File: src/rtl/alu_op_sequencer.sv
// Multi-cycle controller for the 4-bit register-file/ALU pair: accepts one instruction,
// drives the X-bus field strobes, captures the ALU result and writes it back.
module alu_op_sequencer (
  input  logic       clk,
  input  logic       rst_n,
  input  logic       instr_valid,
  output logic       instr_ready,
  input  logic [2:0] instr_op,
  input  logic [3:0] instr_rd,
  input  logic [3:0] instr_rs1,
  input  logic [3:0] instr_rs2,
  input  logic [3:0] instr_imm,
  output logic [3:0] x_bus,
  output logic       rr1b,
  output logic       rr2b,
  output logic       wrb,
  output logic       wdatab,
  output logic       wenable,
  output logic [1:0] alu_op,
  input  logic [3:0] alu_result,
  input  logic       alu_cf,
  input  logic       alu_sf,
  input  logic       alu_zf,
  output logic       done,
  output logic [3:0] result,
  output logic       cf,
  output logic       sf,
  output logic       zf,
  output logic       invalid,
  output logic [7:0] retired
);

  // Handshake: an instruction is taken on a rising edge where instr_valid && instr_ready;
  // instr_ready is high only in IDLE, and the instruction fields are ignored afterwards.
  typedef enum logic [3:0] {
    S_IDLE, S_RS1, S_RS2, S_WAIT, S_CAPT, S_WADDR, S_WDATA, S_COMMIT, S_DONE
  } state_t;

  state_t     state_q, state_d;
  logic [2:0] op_q, op_d;
  logic [3:0] rd_q, rd_d, rs1_q, rs1_d, rs2_q, rs2_d;
  logic [3:0] capt_q, capt_d;
  logic       capt_cf_q, capt_cf_d, capt_sf_q, capt_sf_d, capt_zf_q, capt_zf_d;
  logic       ready_q, ready_d;
  logic [3:0] x_bus_q, x_bus_d;
  logic       rr1b_q, rr1b_d, rr2b_q, rr2b_d, wrb_q, wrb_d, wdatab_q, wdatab_d;
  logic       wen_q, wen_d;
  logic [1:0] alu_op_q, alu_op_d;
  logic       done_q, done_d;
  logic [3:0] result_q, result_d;
  logic       cf_q, cf_d, sf_q, sf_d, zf_q, zf_d, invalid_q, invalid_d;
  logic [7:0] retired_q, retired_d;

  always_comb begin
    state_d   = state_q;
    op_d      = op_q;
    rd_d      = rd_q;
    rs1_d     = rs1_q;
    rs2_d     = rs2_q;
    capt_d    = capt_q;
    capt_cf_d = capt_cf_q;
    capt_sf_d = capt_sf_q;
    capt_zf_d = capt_zf_q;
    alu_op_d  = alu_op_q;
    case (state_q)
      S_IDLE: begin
        if (instr_valid) begin
          op_d     = instr_op;
          rd_d     = instr_rd;
          rs1_d    = instr_rs1;
          rs2_d    = instr_rs2;
          alu_op_d = instr_op[1:0];
          // LOADI and invalid ops preload the capture register so WDATA/DONE need no special case
          if (instr_op < 3'd4) begin
            state_d = S_RS1;
          end else if (instr_op == 3'd4) begin
            state_d   = S_WADDR;
            capt_d    = instr_imm;
            capt_cf_d = 1'b0;
            capt_sf_d = 1'b0;
            capt_zf_d = (instr_imm == 4'd0);
          end else begin
            state_d   = S_DONE;
            capt_d    = 4'd0;
            capt_cf_d = 1'b0;
            capt_sf_d = 1'b0;
            capt_zf_d = 1'b0;
          end
        end
      end
      S_RS1:    state_d = S_RS2;
      S_RS2:    state_d = S_WAIT;
      S_WAIT:   state_d = S_CAPT;
      S_CAPT: begin
        state_d   = S_WADDR;
        capt_d    = alu_result;
        capt_cf_d = alu_cf;
        capt_sf_d = alu_sf;
        capt_zf_d = alu_zf;
      end
      S_WADDR:  state_d = S_WDATA;
      S_WDATA:  state_d = S_COMMIT;
      S_COMMIT: state_d = S_DONE;
      S_DONE:   state_d = S_IDLE;
      default:  state_d = S_IDLE;
    endcase
  end

  // Datapath outputs are registered versions of what the state being entered requires
  always_comb begin
    ready_d   = (state_d == S_IDLE);
    x_bus_d   = 4'd0;
    rr1b_d    = 1'b0;
    rr2b_d    = 1'b0;
    wrb_d     = 1'b0;
    wdatab_d  = 1'b0;
    wen_d     = 1'b0;
    done_d    = (state_d == S_DONE);
    result_d  = result_q;
    cf_d      = cf_q;
    sf_d      = sf_q;
    zf_d      = zf_q;
    invalid_d = invalid_q;
    retired_d = retired_q;
    case (state_d)
      S_RS1:    begin x_bus_d = rs1_d;  rr1b_d   = 1'b1; end
      S_RS2:    begin x_bus_d = rs2_d;  rr2b_d   = 1'b1; end
      S_WADDR:  begin x_bus_d = rd_d;   wrb_d    = 1'b1; end
      S_WDATA:  begin x_bus_d = capt_d; wdatab_d = 1'b1; end
      S_COMMIT: wen_d = 1'b1;
      default:  ;
    endcase
    if (done_d) begin
      result_d  = capt_d;
      cf_d      = capt_cf_d;
      sf_d      = capt_sf_d;
      zf_d      = capt_zf_d;
      invalid_d = (op_d > 3'd4);
      retired_d = retired_q + 8'd1;
    end
  end

  always_ff @(posedge clk or negedge rst_n) begin
    if (!rst_n) begin
      state_q   <= S_IDLE;
      op_q      <= 3'd0;
      rd_q      <= 4'd0;
      rs1_q     <= 4'd0;
      rs2_q     <= 4'd0;
      capt_q    <= 4'd0;
      capt_cf_q <= 1'b0;
      capt_sf_q <= 1'b0;
      capt_zf_q <= 1'b0;
      ready_q   <= 1'b1;
      x_bus_q   <= 4'd0;
      rr1b_q    <= 1'b0;
      rr2b_q    <= 1'b0;
      wrb_q     <= 1'b0;
      wdatab_q  <= 1'b0;
      wen_q     <= 1'b0;
      alu_op_q  <= 2'd0;
      done_q    <= 1'b0;
      result_q  <= 4'd0;
      cf_q      <= 1'b0;
      sf_q      <= 1'b0;
      zf_q      <= 1'b0;
      invalid_q <= 1'b0;
      retired_q <= 8'd0;
    end else begin
      state_q   <= state_d;
      op_q      <= op_d;
      rd_q      <= rd_d;
      rs1_q     <= rs1_d;
      rs2_q     <= rs2_d;
      capt_q    <= capt_d;
      capt_cf_q <= capt_cf_d;
      capt_sf_q <= capt_sf_d;
      capt_zf_q <= capt_zf_d;
      ready_q   <= ready_d;
      x_bus_q   <= x_bus_d;
      rr1b_q    <= rr1b_d;
      rr2b_q    <= rr2b_d;
      wrb_q     <= wrb_d;
      wdatab_q  <= wdatab_d;
      wen_q     <= wen_d;
      alu_op_q  <= alu_op_d;
      done_q    <= done_d;
      result_q  <= result_d;
      cf_q      <= cf_d;
      sf_q      <= sf_d;
      zf_q      <= zf_d;
      invalid_q <= invalid_d;
      retired_q <= retired_d;
    end
  end

  assign instr_ready = ready_q;
  assign x_bus       = x_bus_q;
  assign rr1b        = rr1b_q;
  assign rr2b        = rr2b_q;
  assign wrb         = wrb_q;
  assign wdatab      = wdatab_q;
  assign wenable     = wen_q;
  assign alu_op      = alu_op_q;
  assign done        = done_q;
  assign result      = result_q;
  assign cf          = cf_q;
  assign sf          = sf_q;
  assign zf          = zf_q;
  assign invalid     = invalid_q;
  assign retired     = retired_q;

endmodule
File: config.mk
export PLATFORM = ihp-sg13g2
export DESIGN_NAME = alu_op_sequencer
export DESIGN_NICKNAME = d
export VERILOG_FILES = /design/src/rtl/alu_op_sequencer.sv
export SDC_FILE = /design/constraint.sdc
export NUM_CORES = 1
export LEC_CHECK = 0
export BUFFER_PORTS_ARGS = -buffer_cell sg13g2_buf_2
export CORE_ASPECT_RATIO = 1.2
export CORE_MARGIN = 20
export CORE_UTILIZATION = 35
export CTS_CLUSTER_DIAMETER = 40
export DETAILED_ROUTE_END_ITERATION = 8
export PLACE_DENSITY = 0.54
export SYNTH_ARGS = -nofsm -noshare
export SYNTH_HDL_FRONTEND = slang
export SYNTH_SLANG_ARGS = --single-unit
File: constraint.sdc
create_clock -name clk -period 1.25 [get_ports clk]
set_input_delay 0.125 -clock clk [delete_from_list [all_inputs] [get_ports clk]]
set_output_delay 0.125 -clock clk [all_outputs]
set_load 0.05 [all_outputs]
==> out/qor.csv, run 1 <==
stage,metric,value,unit
timing,hold_ws,0.0717,ns
worst_hold_path,Worst Hold Class,in2reg,
clock_tree,H-tree depth,3,
synth,ys flop type,dfrbpq_1,
route,routed via count,1705,
route,DRT antenna net count,0,
synth,Syn Nets,228,
synth,number of cells produced by synthesis,199,
timing,RSZ-0062 raised after global routing,no,
synth,sequential area share after synthesis,59.8,%
global_route,initial antenna violation count,0,
timing,min Tclk post-route,1.14,ns
placement,Port Buf Inserts,57,
synth,"Cell Area, Synth",4100,sq um
clock_tree,worst skew pair latency,0.24,ns
placement,setup slack at placement,0.0406,ns
route,first-pass iteration count of the detailed router,4,
synth,multiplexer share of the synthesized area,8.41,%
floorplanning,Core Footprint,11200,sq um
timing,final worst-path cycle share,91.1,%
route,Metal2 wire length,4.47,mm
clock_tree,CTS tree,built,
route,Metal4 wire length,39,um
timing,Worst Tran Pin Value,0.248,ns
route,WL/cell,27.8,um
synth,XOR/XNOR Fraction of Synth Area,3.19,%
floorplanning,die area,22000,sq um
worst_setup_path,crit path max fanout,8,
floorplanning,die height,159,um
route,Top Layer Used,Metal4,
worst_setup_path,WS Path Type,reg2reg,
worst_setup_path,startpoint types,register,
pwr,Leakage,412,nW
timing,fin. max-slew vios,0,
synth,complex-gate fraction of the synthesized area,9.03,%
timing,pins over their fanout limit,0,
synth,most common cell in the netlist,dfrbpq_1,
synth,Synth cell types,29,
clock_tree,TritonCTS Buffers,9,
worst_setup_path,CP required,1.36,ns
timing,min setup slack post-route,0.111,ns
global_route,vias in the first global route,1864,
route,total wire length,8.01,mm
layout,ant diodes,0,
timing,max_slew headroom,90.1,%
global_route,global-route wire length before repair,12.5,mm
route,Via density,5.92,
layout,fin util,43.8,%
floorplanning,# Taps,0,
pwr,Pwr per Cell Area,1270,nW/um^2
timing,Clock Skews,0.00700,ns
synth,post-synth top area share,59.8,%
timing,Final Setup Violations,0,
placement,DPL Wire Length,6.42,mm
placement,GP Congestion,0.492,
floorplanning,initial core utilization,36.7,%
clock_tree,root buf cell,buf_4,
global_route,GR Overflow Total,0,
clock_tree,Num Clock Sinks,50,
synth,post-synthesis simple-gate area fraction,15.6,%
floorplanning,Die X,139,um
pwr,peak supply drop,0.0109,V
layout,Area Growth Syn to Fin,19.4,%
job,Max-Cap Viols,0,
clock_tree,Clock Tree Buf Depth,2,
timing,final setup TNS,0,ns
synth,ranking of synthesized cells by area,"dfrbpq_1 60%, mux2_1 8.4%, nand3_1 3.8%, o21ai_1 3.5%, xor2_1 2.8%",
synth,Yosys reg bits,50,
route,DR iter-0 viols,83,
global_route,Global Route Usage Sum,5.24,%
synth,leading cell types by count after synthesis,"50 x dfrbpq_1, 19 x mux2_1, 17 x nand3_1",
layout,Final #Nets,312,
route,Metal3 WL,3.50,mm
layout,share of cells above drive strength 1,27.8,%
synth,Synthesis Warnings,1,
worst_setup_path,crit path DAT,1.25,ns
floorplanning,Rows,30,
timing,Final Hold Vio Count,0,
clock_tree,Worst-path clk slew,0.05,ns
floorplanning,Ports,58,
worst_setup_path,Setup crit end kind,register,
synth,main combinational cell family by area after synthesis,simple AND/OR/NAND/NOR gates,
synth,Syn Area/Cell,20.6,sq um
outcome,status,"complete, no violations",
synth,Synth area leader,dfrbpq_1,
timing,f_max,878,MHz
global_route,largest net degree at the start of global routing,9,
route,# DRC,0,
worst max-delay path: stages, from the launching register on:
cell and delay [ns]:
dfrbpq_1 0.22, nor4_2 0.17, nand3b_1 0.16, buf_1 0.17, buf_1 0.11, a21oi_1 0.09, xor2_1 0.11
per-layer routing:
metal   vias to the layer above  global-route usage, %
Metal5                        -                      0
Metal3                        9                   8.12
Metal1                      914                      -
Metal2                      782                   13.5
Metal4                        0                      0
power by group:
| group | internal, mW | total (mW) | switching [mW] |
|---|---|---|---|
| Sequential | 3.13 | 3.37 | 0.247 |
| Combinational | 0.852 | 2.19 | 1.34 |
| Clock | 0.289 | 0.642 | 0.353 |
final timing paths:
check,start,endpoint,slack [ns],cells past startpoint
hold reg to reg,retired[7],retired[7],0.28,1
setup reg to reg,state_q[2],retired[1],0.11,6
hold / removal,alu_sf,capt_sf_q,0.07,3
max in group asynchronous,rst_n,capt_cf_q,0.78,3
setup / recovery,state_q[2],retired[1],0.11,6
min in group asynchronous,rst_n,rr1b,0.10,1
flip-flops by register name, summed over array words and instances, names as in the netlist, 3 cells and up:
name,count
capt_q,4
op_q,3
rd_q,4
result,4
retired,8
rs2_q,4
state_q,4
x_bus,4
metrics by stage:
step | total power, mW | cells | area, sq um
6_report | 6.21 | 288 | 4890
3_5_place_dp | 5.62 | 272 | 4700
2_1_floorplan | 4.99 | 199 | 4100
4_1_cts | 6.26 | 288 | 4880
3_3_place_gp | 5.62 | 272 | 4700
5_1_grt | 6.54 | 288 | 4890
cell type report:
cell class | count | area (sq um)
clock buffer | 10 | 138
multi-input combinational | 130 | 1500
clock inverter | 6 | 32.7
sequential | 50 | 2450
inverter | 7 | 38.1
timing repair buffer | 85 | 735
fill | 701 | 6270
repair_timing:
action,in CTS,in global routing
gates resized for setup,0,5
endpoints found under the setup margin,0,12
hold buffers,0,0
setup buffers,0,0
cells by family (layout without fill, tap and decap cells):
kind of cell / count (synthesis) / count (layout)
multiplexers: 19 / 19
buffers and inverters: 19 / 108
XOR/XNOR: 9 / 9
AO/OA/AOI/OAI: 37 / 37
flip-flops: 50 / 50
AND/OR/NAND/NOR: 65 / 65
cell usage in the layout (no fill, tap or decap), types with 9 or more instances in the layout:
| cell | n |
|---|---|
| nand3_1 | 17 |
| a21oi_1 | 10 |
| buf_4 | 9 |
| a21o_1 | 9 |
| o21ai_1 | 16 |
| buf_1 | 21 |
| inv_1 | 13 |
| mux2_1 | 19 |
| buf_2 | 65 |
| dfrbpq_1 | 49 |
Note: power is estimated with default switching activity, not from simulation.
==> run 2, diff against run 1 <==
clock period = 1.4 ns   (was 1.25 ns; I/O delays follow)
==> out/qor.csv, run 2 (synthesis results as in run 1) <==
stage,metric,value,unit
floorplanning,initial core utilization,36.7,%
clock_tree,CTS-repair resized insts,0,
pwr,Pwr per Cell Area,1140,nW/um^2
clock_tree,H-tree depth,3,
global_route,global-route wire length before repair,12.4,mm
timing,Final Hold Vio Count,0,
layout,share of cells above drive strength 1,25.0,%
pwr,peak supply drop,0.00765,V
global_route,initial antenna violation count,0,
clock_tree,root buf cell,buf_4,
route,routed via count,1693,
route,DRT antenna net count,0,
worst_setup_path,Setup crit end kind,register,
layout,post-route insts no fill,284,
route,first-pass iteration count of the detailed router,4,
global_route,GR Overflow Total,0,
timing,hold_ws,0.0709,ns
job,Max-Cap Viols,0,
placement,cell total after placement,269,
clock_tree,TritonCTS Buffers,9,
timing,Worst Tran Pin Value,0.307,ns
route,# DRC,0,
layout,"leading cell types in the layout, fill and taps excluded","59 x buf_2, 50 x dfrbpq_1, 23 x buf_1",
placement,GP Congestion,0.488,
floorplanning,# Taps,0,
timing,pins over their fanout limit,0,
worst_setup_path,crit-path cells,"or4_1, nor2_2, buf_1, mux2_1",
timing,max_slew headroom,87.8,%
timing,f_max,790,MHz
outcome,status,"complete, no violations",
route,Via density,5.96,
placement,DPL Wire Length,6.23,mm
worst_setup_path,startpoint types,register,
pwr,Leakage,413,nW
global_route,largest net degree at the start of global routing,9,
global_route,Global Route Usage Sum,5.13,%
layout,Area Growth Syn to Fin,18.1,%
global_route,vias in the first global route,1844,
clock_tree,Num Clock Sinks,50,
clock_tree,postcts setup bufs,0,
timing,final worst-path cycle share,90.4,%
clock_tree,"Hold-fix buffers, CTS",0,
worst_setup_path,crit path DAT,1.39,ns
floorplanning,Ports,58,
worst_setup_path,Top delay family on crit path,simple AND/OR/NAND/NOR gates,
floorplanning,Core Footprint,11200,sq um
route,total wire length,7.84,mm
timing,Final Setup Violations,0,
worst_setup_path,Buffers & Inverters on Critical Path,1,
timing,final setup TNS,0,ns
placement,Port Buf Inserts,57,
timing,fin. max-slew vios,0,
layout,max reg flops,8,
worst_setup_path,CP required,1.52,ns
floorplanning,Die X,139,um
worst_setup_path,"slowest stage cell, crit path",or4_1,
worst_hold_path,Worst Hold Class,in2reg,
timing,Clock Skews,0.00683,ns
clock_tree,CTS tree,built,
floorplanning,die height,159,um
route,WL/cell,27.6,um
worst_setup_path,crit path max fanout,8,
layout,"most common cell after layout, fill and taps aside",buf_2,
clock_tree,Clock Tree Buf Depth,2,
route,DR iter-0 viols,58,
timing,RSZ-0062 raised after global routing,no,
layout,ant diodes,0,
worst_setup_path,WS Path Type,reg2reg,
floorplanning,Rows,30,
floorplanning,die area,22000,sq um
clock_tree,Worst-path clk slew,0.05,ns
layout,Final #Nets,309,
layout,fill count,710,
timing,min Tclk post-route,1.27,ns
clock_tree,worst skew pair latency,0.24,ns
worst_setup_path,CP peak stage delay,0.31,ns
-- run 2: changes by cell type in the layout (fill, tap and decap cells not counted) --
cell	previous run	this run
buf_2	65	59
nand2b_1	3	4
a21oi_1	10	11
a21oi_2	1	0
nand2b_2	1	0
dfrbpq_1	49	50
buf_1	21	23
dfrbpq_2	1	0
-- run 2: worst paths after layout --
path | start | to | slack [ns] | cells after the start
worst max-delay path | state_q[2] | rs2_q[2] | 0.13 | 4
worst min register to register | retired[7] | retired[7] | 0.28 | 1
worst max register to register | state_q[2] | rs2_q[2] | 0.13 | 4
worst min-delay path | instr_op[2] | rr1b | 0.07 | 2
max in group asynchronous | rst_n | x_bus[1] | 0.82 | 3
min in group asynchronous | rst_n | state_q[2] | 0.14 | 1
-- run 2: layout make-up --
type	instances	area, sq um	share of cell area, %
Timing Repair Buffer	82	702	14.5
Multi-Input combinational cell	130	1490	30.7
Clock buffer	9	131	2.70
Clock inverter	6	32.7	0.675
Sequential cell	50	2450	50.6
Inverter	7	38.1	0.787
-- run 2: report_power, final --
part | total (mW) | internal, mW | switching [mW]
clock network | 0.561 | 0.250 | 0.311
registers | 3.03 | 2.79 | 0.235
logic | 1.92 | 0.734 | 1.18
total | 5.51 | 3.77 | 1.73
-- run 2: metal layers --
metal	vias to the layer above	global-route usage [%]	wire (um)
Metal1	910	-	-
Metal2	768	13.3	4370
Metal3	15	7.86	3430
Metal4	0	0	35
Metal5	-	0	0
-- run 2: stage by stage --
step | area (sq um) | power, mW | worst slack [ns] | util [%]
2_1_floorplan | 4100 | 4.45 | 0.108 | -
3_3_place_gp | 4680 | 4.99 | 0.154 | 41.9
3_5_place_dp | 4680 | 5.00 | 0.134 | 41.9
4_1_cts | 4840 | 5.56 | 0.122 | 43.4
5_1_grt | 4840 | 5.79 | 0.0592 | 43.4
6_report | 4840 | 5.51 | 0.134 | 43.4
==> run 3, diff against run 2 <==
CORE_MARGIN = 25   (was 20)
GPL_ROUTABILITY_DRIVEN = 0   (was not set)
PLACE_DENSITY = 0.56   (was 0.54)
clock period = 1 ns   (was 1.4 ns; I/O delays follow)
==> out/qor.csv, run 3 (synthesis results as in run 1) <==
stage,metric,value,unit
clock_tree,worst skew pair latency,0.24,ns
layout,share of cells above drive strength 1,33.8,%
global_route,Global Route Usage Sum,4.93,%
clock_tree,CTS tree,built,
worst_setup_path,Setup crit end kind,register,
worst_setup_path,WS Path Type,reg2reg,
pwr,clock network power share,9.5,%
pwr,Net Sw Frac,31.0,%
pwr,peak supply drop,0.0133,V
layout,"most common cell after layout, fill and taps aside",buf_2,
timing,fin. max-slew vios,0,
worst_setup_path,reg2reg start,state_q[3],
pwr,sequential share of power,51.4,%
route,DR iter-0 viols,68,
route,Metal2 wire length,4.48,mm
outcome,failing checks,negative setup slack,
pwr,Internal,5.68,mW
floorplanning,Rows,30,
floorplanning,initial core utilization,36.9,%
timing,min setup slack post-route,-0.111,ns
route,Metal4 wire length,99,um
worst_hold_path,WHS Path Cells,2,
timing,max_slew headroom,90.2,%
timing,f_max,900,MHz
clock_tree,"Hold-fix buffers, CTS",0,
worst_setup_path,worst r2r dst,result[0],
timing,Worst Tran Pin Value,0.246,ns
clock_tree,Num Clock Sinks,50,
route,Via density,5.65,
worst_setup_path,reg2reg setup slack,-0.11,ns
worst_hold_path,hold_sp,instr_op[2],
worst_setup_path,r2r worst-path depth,6,
clock_tree,H-tree depth,3,
clock_tree,root buf cell,buf_4,
layout,"leading cell types in the layout, fill and taps excluded","66 x buf_2, 46 x dfrbpq_1, 35 x buf_1",
floorplanning,Ports,58,
global_route,vias in the first global route,1923,
global_route,GR Overflow Total,0,
floorplanning,die height,169,um
worst_hold_path,Hold Path Sink,rr1b,
timing,Final Hold Vio Count,0,
timing,final setup TNS,-1.18,ns
layout,fill count,668,
worst_setup_path,CP required,1.13,ns
layout,ant diodes,0,
worst_setup_path,crit path DAT,1.24,ns
layout,fin util,47.9,%
route,routed via count,1773,
pwr,part of the power in combinational logic,39.2,%
outcome,status,"finished, violations left",
placement,cell total after placement,289,
worst_setup_path,crit path max fanout,5,
timing,pins over their fanout limit,0,
floorplanning,Die X,149,um
layout,max reg flops,8,
placement,Port Buf Inserts,57,
route,# DRC,0,
global_route,largest net degree at the start of global routing,9,
clock_tree,Worst-path clk slew,0.05,ns
route,Top Layer Used,Metal4,
route,WL/cell,27.5,um
pwr,Pwr per Cell Area,1550,nW/um^2
layout,post-route insts no fill,314,
pwr,Leakage,392,nW
job,Max-Cap Viols,0,
worst_setup_path,startpoint types,register,
timing,min Tclk post-route,1.11,ns
timing,hold_ws,0.0297,ns
timing,final worst-path cycle share,111,%
worst_hold_path,Worst Hold Class,in2reg,
timing,Clock Skews,0.00402,ns
route,total wire length,8.63,mm
pwr,net switching power,2.55,mW
floorplanning,die area,25100,sq um
layout,Area Growth Syn to Fin,29.8,%
route,DRT antenna net count,0,
route,Metal3 WL,4.05,mm
timing,RSZ-0062 raised after global routing,yes,
global_route,global-route wire length before repair,13.2,mm
timing,Final Setup Violations,25,
clock_tree,TritonCTS Buffers,9,
floorplanning,# Taps,0,
placement,DPL Wire Length,6.92,mm
clock_tree,Clock Tree Buf Depth,2,
pwr,overall power,8.23,mW
route,first-pass iteration count of the detailed router,4,
floorplanning,Core Footprint,11100,sq um
global_route,initial antenna violation count,0,
layout,Final #Nets,339,
-- run 3: changes by cell type in the layout (fill, tap and decap cells not counted), sizes merged --
cell | previous run | this run
buf | 91 | 121
-- run 3: worst max path at each step --
stage          startpoint   endpoint  slack, ns  depth (start not counted)
2_1_floorplan  state_q[3]   x_bus[0]      -0.18                          6
3_3_place_gp   state_q[1]    invalid      -0.07                          6
3_5_place_dp   state_q[1]    invalid      -0.07                          6
4_1_cts        state_q[2]    invalid      -0.06                          6
5_1_grt        state_q[3]  result[0]      -0.18                          6
6_report       state_q[3]  result[0]      -0.11                          6
-- run 3: what timing repair did --
item                                    CTS  global route
setup buffers                             5             5
gates resized for setup                  10            13
endpoints found under the setup margin   29            34
pin swaps                                17            10
-- run 3: per-layer routing --
| layer | vias to the layer above | GRT usage (%) |
|---|---|---|
| Metal5 | - | 0 |
| Metal4 | 0 | 0 |
| Metal3 | 15 | 7.94 |
| Metal2 | 784 | 12.2 |
| Metal1 | 974 | - |
-- run 3: area by class of cell --
| type | instances | area [sq um] | area share (%) |
|---|---|---|---|
| Timing Repair Buffer | 112 | 1120 | 21.0 |
| Inverter | 7 | 38.1 | 0.716 |
| Multi-Input combinational cell | 130 | 1540 | 29.0 |
| Sequential cell | 50 | 2460 | 46.2 |
| Clock inverter | 6 | 32.7 | 0.614 |
| Clock buffer | 9 | 131 | 2.46 |
-- run 3: stage by stage --
stage / setup slack [ns] / cell area [sq um]
after floorplan: -0.179 / 4170
after global placement: -0.0705 / 4960
after detailed placement: -0.0719 / 4960
after CTS: -0.0626 / 5200
after global routing: -0.177 / 5320
final: -0.111 / 5320
-- run 3: worst max-delay path, cell delays in order, from the launching register on --
cell and delay [ns]:
dfrbpq_2 0.20, buf_1 0.08, buf_8 0.08, or3_1 0.21, o21ai_1 0.12, nand3_1 0.16
mux2_1 0.15
-- run 3: power by group through the flow --
stage | logic (mW) | registers (mW) | clock network [mW]
final | 3.22 | 4.23 | 0.778
after global routing | 3.51 | 4.30 | 0.888
after CTS | 3.11 | 4.23 | 0.814
after detailed placement | 3.02 | 4.27 | 0
after global placement | 3.00 | 4.26 | 0
after floorplan | 1.42 | 4.90 | 0
